$ cat config.mk
export PLATFORM = ihp-sg13g2
export DESIGN_NAME = fb_port_arbiter
export DESIGN_NICKNAME = d
export VERILOG_FILES = /design/src/rtl/fb_port_arbiter.sv
export SDC_FILE = /design/constraint.sdc
export NUM_CORES = 1
export LEC_CHECK = 0
export ABC_CLOCK_PERIOD_IN_PS = 1710
export BUFFER_PORTS_ARGS = -buffer_cell sg13g2_buf_2
export CAP_MARGIN = 10
export CORE_MARGIN = 20
export CORE_UTILIZATION = 30
export CTS_CLUSTER_DIAMETER = 40
export DETAILED_ROUTE_END_ITERATION = 10
export PLACE_DENSITY = 0.54
export REMOVE_ABC_BUFFERS = 1
export SLEW_MARGIN = 25
export SYNTH_ARGS = -nofsm -noshare
export SYNTH_HDL_FRONTEND = slang
export SYNTH_SLANG_ARGS = --single-unit
$ cat constraint.sdc
create_clock -name clk -period 1.71 [get_ports clk]
set_clock_uncertainty 0.15 [all_clocks]
set_input_delay 0.0855 -clock clk [delete_from_list [all_inputs] [get_ports clk]]
set_output_delay 0.0855 -clock clk [all_outputs]
set_load 0.005 [all_outputs]
$ cat src/rtl/fb_port_arbiter.sv
// fb_port_arbiter: shares the frame-buffer port between VGA fetch (priority) and CPU,
// with a bounded-wait guard for the CPU and a saturating count of dropped VGA fetches.
module fb_port_arbiter #(
  parameter int ADDR_W   = 19,
  parameter int DATA_W   = 8,
  parameter int MAX_WAIT = 8
) (
  input  logic              clk,
  input  logic              rst_n,
  input  logic              vga_req,
  input  logic [ADDR_W-1:0] vga_addr,
  output logic [DATA_W-1:0] vga_pixel,
  output logic              vga_valid,
  input  logic              cpu_req,
  input  logic              cpu_we,
  input  logic [ADDR_W-1:0] cpu_addr,
  input  logic [DATA_W-1:0] cpu_wdata,
  output logic              cpu_gnt,
  output logic [DATA_W-1:0] cpu_rdata,
  output logic              cpu_rvalid,
  output logic [ADDR_W-1:0] mem_addr,
  output logic [DATA_W-1:0] mem_wdata,
  output logic              mem_we,
  input  logic [DATA_W-1:0] mem_q,
  output logic [15:0]       vga_miss_cnt
);
  logic              force_cpu, cpu_own, vga_own, vga_drop;
  logic [7:0]        wait_cnt_d, wait_cnt_q;
  logic [2:0]        tag_d, tag_q;
  logic [DATA_W-1:0] vga_pixel_d, vga_pixel_q, cpu_rdata_d, cpu_rdata_q;
  logic              vga_valid_d, vga_valid_q, cpu_rvalid_d, cpu_rvalid_q;
  logic [15:0]       miss_cnt_d, miss_cnt_q;
  always_comb begin
    force_cpu    = cpu_req && wait_cnt_q == 8'(MAX_WAIT);
    cpu_own      = cpu_req && (force_cpu || !vga_req);
    vga_own      = vga_req && !force_cpu;
    vga_drop     = vga_req && force_cpu;
    cpu_gnt      = rst_n && cpu_own;
    mem_addr     = cpu_own ? cpu_addr : vga_own ? vga_addr : '0;
    mem_we       = cpu_own && cpu_we;
    mem_wdata    = cpu_own ? cpu_wdata : '0;
    wait_cnt_d   = (cpu_own || !cpu_req) ? 8'd0 : wait_cnt_q + 8'd1;
    // tag = {vga_rd, vga_drop, cpu_rd}; a dropped fetch still yields a valid pulse
    tag_d        = {vga_own, vga_drop, cpu_own && !cpu_we};
    vga_pixel_d  = tag_q[2] ? mem_q : vga_pixel_q;
    vga_valid_d  = tag_q[2] || tag_q[1];
    cpu_rdata_d  = tag_q[0] ? mem_q : cpu_rdata_q;
    cpu_rvalid_d = tag_q[0];
    miss_cnt_d   = (vga_drop && miss_cnt_q != 16'hFFFF) ? miss_cnt_q + 16'd1 : miss_cnt_q;
  end
  always_ff @(posedge clk or negedge rst_n) begin
    if (!rst_n) begin
      wait_cnt_q   <= '0;
      tag_q        <= '0;
      vga_pixel_q  <= '0;
      vga_valid_q  <= 1'b0;
      cpu_rdata_q  <= '0;
      cpu_rvalid_q <= 1'b0;
      miss_cnt_q   <= '0;
    end else begin
      wait_cnt_q   <= wait_cnt_d;
      tag_q        <= tag_d;
      vga_pixel_q  <= vga_pixel_d;
      vga_valid_q  <= vga_valid_d;
      cpu_rdata_q  <= cpu_rdata_d;
      cpu_rvalid_q <= cpu_rvalid_d;
      miss_cnt_q   <= miss_cnt_d;
    end
  end
  assign vga_pixel    = vga_pixel_q;
  assign vga_valid    = vga_valid_q;
  assign cpu_rdata    = cpu_rdata_q;
  assign cpu_rvalid   = cpu_rvalid_q;
  assign vga_miss_cnt = miss_cnt_q;
endmodule

==> summary.md, run 1 <==
| Metric | Value |
|---|---|
| Post-Syn Area | 4028 um^2 |
| Pre-antenna DRT Iters | 4 |
| Area leader, netlist | dfrbpq_1 |
| Post-route ant nets | 0 |
| Pleak | 470.4 nW |
| Final Power | 2.153 mW |
| Yosys cell types | 26 |
| Total congestion overflow | 0 |
| CP endpoint kind | output pin |
| Sequential area share after synthesis | 54.73% |
| Max-fanout violation count | 0 |
| Fin. Hold Viols | 0 |
| Total core area | 12680 um^2 |
| DP Wirelength | 7933 um |
| FMAX | 0.6378 GHz |
| Routability cong. | 0.6307 |
| Routed WL per cell | 24.87 um |
| # nets final | 441 |
| Final Slew Violations | 0 |
| Vias in the first global route | 2187 |
| Largest net degree at the start of global routing | 9 |
| Placed cells | 359 |
| Worst-Skew Late Latency | 0.22 ns |
| PD cells | 386.6 nW/um^2 |
| Layout area overhead | 38.24% |
| Synth top area cells | dfrbpq_1 (55%), mux2_1 (8.1%), nand3_1 (5.9%) |
| Pre-CTS setup slack | 0.1832 ns |
| Worst-margin pin slew | 0.3000 ns |
| Final setup viols | 0 |
| Seq cells post-synth | 45 |
| Vias | 1979 |
| Crit-path max FO | 8 |
| Port bufs | 121 |
| Worst setup SP type | register |
| Setup_tns | 0 ns |
| Final setup margin | 0.1421 ns |
| RSZ-0062 raised after global routing | false |
| DR DRC count | 0 |
| Mean Syn Cell Area | 17.90 um^2 |
| FP Rows | 29 |
| Filler cell count | 800 |
| Status | finished, final reports clean |
| Worst hold slack | 0.06822 ns |
| Relative slew slack | 88.04% |
| CP Data Arrival Time | 1.33 ns |
| Die Span X | 155.9 um |
| DRT iter0 DRCs | 84 |
| Initial Util | 31.76% |
| Layout Cells excl Fill | 383 |
| Antenna diodes | 0 |
| Io pins | 122 |
| Crit path kind | register to output pin |
| Root Driver | buf_4 |
| Die Span Y | 155.9 um |
| CTS H-tree depth | 3 |
| Routed vias/inst | 5.167 |
| Hold Crit Class | input pin to register |
| Die area | 24300 um^2 |
| Sink Count | 45 |
| VDD IR max | 0.003909 V |
| Share of cells above drive strength 1 | 37.08% |
| Initial antenna violation count | 0 |
| Top-area cell type share of the netlist area | 54.73% |
| Total track usage | 5.342% |
| Final min period | 1.568 ns |
| CTS clk-pin slew, worst paths | 0.04 ns |
| Routed WL | 9527 um |
| Worst reg-to-reg setup slack | 0.15 ns |
| Clock buffer depth | 2 |
| Warnings, synthesis | 1 |
| Mapped Cells | 225 |
| Tapcells inserted | 0 |
| Global-route wire length before repair | 14220 um |
| Tcrit/Tclk final | 91.69% |
| CTS tree | done |
| Critical Path RT | 1.47 ns |
| Max Cap Viol | 0 |
| CTS Buf Count | 9 |
## final cells by class
class	count	area (um^2)	area share (%)
sequential	45	2206	39.62
multi-input combinational	143	1593	28.61
timing repair buffer	157	1481	26.59
clock buffer	9	130.6	2.346
clock inverter	3	16.33	0.2933
inverter	26	141.5	2.542
## power by group
group | switching, mW | total [mW] | internal (mW)
clock | 0.219 | 0.418 | 0.199
combinational | 0.102 | 0.250 | 0.148
sequential | 0.0188 | 1.49 | 1.47
total | 0.339 | 2.15 | 1.81
## Yosys cell counts
| cell type | number |
|---|---|
| nor2_2 | 1 |
| nor2_1 | 13 |
| xnor2_1 | 8 |
| mux2_1 | 18 |
| nor2b_1 | 2 |
| a21o_1 | 1 |
| or2_1 | 1 |
| and2_1 | 13 |
| nand3_1 | 26 |
| xor2_1 | 8 |
| o21ai_1 | 19 |
| a21oi_1 | 3 |
| and3_1 | 2 |
| nor3_1 | 5 |
| and4_1 | 4 |
| a22oi_1 | 2 |
| nor3_2 | 1 |
| dfrbpq_1 | 45 |
| buf_2 | 4 |
| nor4_2 | 2 |
| nand4_1 | 4 |
| nand2b_1 | 2 |
| buf_1 | 6 |
| nand2_1 | 8 |
| inv_1 | 26 |
| buf_4 | 1 |
## per-stage QoR
| stage | area (um^2) | utilization (%) |
|---|---|---|
| 4_1_cts | 5547 | 43.74 |
| 3_5_place_dp | 5211 | 41.09 |
| 2_1_floorplan | 3934 | - |
| 3_3_place_gp | 5211 | 41.09 |
| 5_1_grt | 5568 | 43.91 |
| 6_report | 5568 | 43.91 |
## kinds of logic (layout without fill, tap and decap cells)
family	count (synthesis)	after routing	share of synthesized area, %
AO/OA/AOI/OAI	25	25	5.809
XOR/XNOR	16	16	5.766
buffers and inverters	37	195	5.856
flip-flops	45	45	54.73
multiplexers	18	18	8.108
AND/OR/NAND/NOR	84	84	19.73
## critical path, stage by stage, from the launching register on
cell      delay [ns]
dfrbpq_1        0.21
nor2b_1         0.11
and4_1          0.19
nand2b_2        0.13
buf_2           0.13
buf_2           0.10
nand3_1         0.08
o21ai_1         0.06
buf_2           0.10
## flip-flops by register name, indices dropped and copies added (netlist names)
signal / count
cpu_rdata: 8
vga_miss_cnt: 16
cpu_rvalid: 1
vga_valid: 1
vga_pixel: 8
wait_cnt_q: 8
tag_q: 3
## timing repair
action                                 CTS  global route
endpoints found under the hold margin   24             0
resized for setup                        1             6
setup buffers                            1             0
setup endpoints to repair                9            21
pin swaps                                0             1
hold buffers                            11             0
## placed cells by master, fill, tap and decap left out
cell type / instances
buf_2: 125
dfrbpq_1: 44
inv_1: 29
nand3_1: 26
o21ai_1: 19
buf_1: 19
mux2_1: 18
nor2_1: 13
and2_1: 13
buf_4: 11
dlygate4sd3_1: 11
nand2_1: 8
xor2_1: 8
xnor2_1: 8
nor3_1: 5
and4_1: 4
nand4_1: 4
a21oi_1: 3
nor2b_1: 2
nor4_2: 2
and3_1: 2
a22oi_1: 2
nand2b_2: 1
nor2_2: 1
or2_1: 1
nand2b_1: 1
nor3_2: 1
a21o_1: 1
dfrbpq_2: 1
## final timing paths
kind	cells after the start	to	start
setup / recovery	8	mem_addr[10]	wait_cnt_q[3]
hold / removal	4	wait_cnt_q[2]	cpu_req
setup reg to reg	6	vga_miss_cnt[11]	vga_miss_cnt[1]
hold reg to reg	1	vga_valid	tag_q[1]
max in group asynchronous	4	vga_miss_cnt[7]	rst_n
min in group asynchronous	2	vga_pixel[7]	rst_n
## layer usage
layer	global-route usage (%)	share of wire (%)	wire length (um)
Metal4	0	0.49	47
Metal3	9.738	50	4763
Metal5	0	0	0
Metal2	11.83	50	4716
(Power assumes the default switching activity.)
==> inputs of run 2 (changes only) <==
- CORE_UTILIZATION: 30 -> 47
- PLACE_DENSITY: 0.54 -> 0.8
==> run 2 against run 1 <==
Compared with the run above:
- hold slack better by 0.070 ns
- register-to-register slack about the same
- total power grew 0.56%
- sequential cell count did not move
- utilization grew 26 points
- first-iteration DRC count is 21% higher
- non-clock buffer count rose by 4
- sequential share of layout area shrank 0.38 points
==> summary.md, run 2 (synthesized netlist as in run 1, its figures left out) <==
| Metric | Value |
|---|---|
| Hold Crit Class | register to register |
| CTS Buf Count | 9 |
| Routed WL per cell | 25.52 um |
| Max Cap Viol | 0 |
| Tcrit/Tclk final | 91.76% |
| CP endpoint kind | output pin |
| Final Slew Violations | 0 |
| NetSw | 0.3498 mW |
| Global-route wire length before repair | 14940 um |
| Routability cong. | 0.6198 |
| FF+latch area | 2205 um^2 |
| Initial antenna violation count | 0 |
| Worst-margin pin slew | 0.2597 ns |
| Sequential group share of total power | 68.8% |
| Crit path kind | register to output pin |
| Total track usage | 7.744% |
| Clock buffer depth | 2 |
| Post-route ant nets | 0 |
| Relative slew slack | 89.64% |
| DR DRC count | 0 |
| Largest register FFs | 16 |
| Combinational group share of total power | 11.8% |
| Critical Path RT | 1.47 ns |
| Filler cell count | 364 |
| Vias in the first global route | 2128 |
| Final core occ | 70.11% |
| FP Rows | 23 |
| Setup_tns | 0 ns |
| Layout area overhead | 39.46% |
| Initial Util | 50.27% |
| Routed WL | 9875 um |
| DRT iter0 DRCs | 102 |
| FMAX | 0.6373 GHz |
| PD cells | 385.3 nW/um^2 |
| Status | finished, final reports clean |
| # nets final | 445 |
| Die Span X | 132.6 um |
| CTS H-tree depth | 3 |
| Final Power | 2.165 mW |
| Final setup viols | 0 |
| Vias | 2042 |
| Total congestion overflow | 0 |
| CTS clk-pin slew, worst paths | 0.04 ns |
| Pre-antenna DRT Iters | 4 |
| Internal | 1.815 mW |
| Die Span Y | 132.6 um |
| Commonest non-fill, non-tap cell in the layout | buf_2 |
| Antenna diodes | 0 |
| Worst-Skew Late Latency | 0.22 ns |
| VDD IR max | 0.002485 V |
| Tapcells inserted | 0 |
| Largest net degree at the start of global routing | 9 |
| Port bufs | 121 |
| Fin. Hold Viols | 0 |
| Clk pwr share | 19.3% |
| Sink Count | 45 |
| DP Wirelength | 7896 um |
| CP Data Arrival Time | 1.33 ns |
| Most frequent cells in the layout | buf_2 (124), dfrbpq_1 (45), inv_1 (29) |
| Die area | 17580 um^2 |
| Pleak | 192.5 nW |
| Multi-input logic area | 1597 um^2 |
| Share of cells above drive strength 1 | 36.18% |
| Io pins | 122 |
| RSZ-0062 raised after global routing | false |
| Crit-path max FO | 8 |
| Final min period | 1.569 ns |
| Worst setup SP type | register |
| Max-fanout violation count | 0 |
| Total core area | 8012 um^2 |
| Net switching share of the total power | 16.16% |
| Routed vias/inst | 5.276 |
| CTS tree | done |
| Root Driver | buf_4 |
[run 2: power groups by stage]
stage          logic (mW)  clock network, mW  registers (mW)
2_1_floorplan      0.0692                  0            1.50
3_3_place_gp        0.227                  0            1.50
3_5_place_dp        0.235                  0            1.50
4_1_cts             0.256              0.429            1.49
5_1_grt             0.280              0.462            1.49
6_report            0.256              0.419            1.49
[run 2: layout make-up]
class / instances / area share, %
clock inverter: 3 / 0.2907
multi-input combinational: 143 / 28.42
timing repair buffer: 161 / 27.20
inverter: 26 / 2.519
clock buffer: 9 / 2.326
sequential: 45 / 39.24
[run 2: metal layers]
layer / track usage [%] / routed length, um / vias up
Metal1: - / - / 1114
Metal2: 19.21 / 5020 / 896
Metal3: 12.58 / 4688 / 32
Metal4: 0 / 166 / 0
Metal5: 0 / 0 / -
[run 2: worst paths after layout]
kind	from	to	slack [ns]	depth (start not counted)
hold reg to reg	tag_q[1]	vga_valid	0.14	1
min in group asynchronous	rst_n	vga_miss_cnt[2]	0.31	2
hold / removal	tag_q[1]	vga_valid	0.14	1
setup / recovery	wait_cnt_q[3]	mem_addr[16]	0.14	8
setup reg to reg	vga_miss_cnt[0]	vga_miss_cnt[12]	0.16	6
max in group asynchronous	rst_n	cpu_rvalid	0.65	4
[run 2: what timing repair did]
item / 4_1_cts / 5_1_grt
hold endpoints to repair: 25 / 0
hold buffers: 14 / 0
endpoints found under the setup margin: 13 / 20
setup buffers: 1 / 1
resized for setup: 2 / 5
pin swaps: 0 / 1
[run 2: worst max-delay path: stages (launching register included)]
cell	delay [ns]
dfrbpq_1	0.21
nor2b_2	0.12
and4_1	0.18
nand2b_2	0.12
buf_2	0.12
buf_1	0.11
nand3_1	0.09
o21ai_1	0.05
buf_2	0.10
[run 2: stage by stage]
| step | hold WS (ns) | cell area (um^2) | instances | worst slack (ns) |
|---|---|---|---|---|
| after floorplan | -0.006358 | 3934 | 214 | 0.09205 |
| after global placement | 0.06257 | 5206 | 359 | 0.1993 |
| after detailed placement | 0.06229 | 5206 | 359 | 0.1803 |
| after CTS | 0.1428 | 5592 | 386 | 0.01855 |
| after global routing | 0.1518 | 5617 | 387 | 0.002124 |
| final | 0.1381 | 5617 | 387 | 0.1408 |
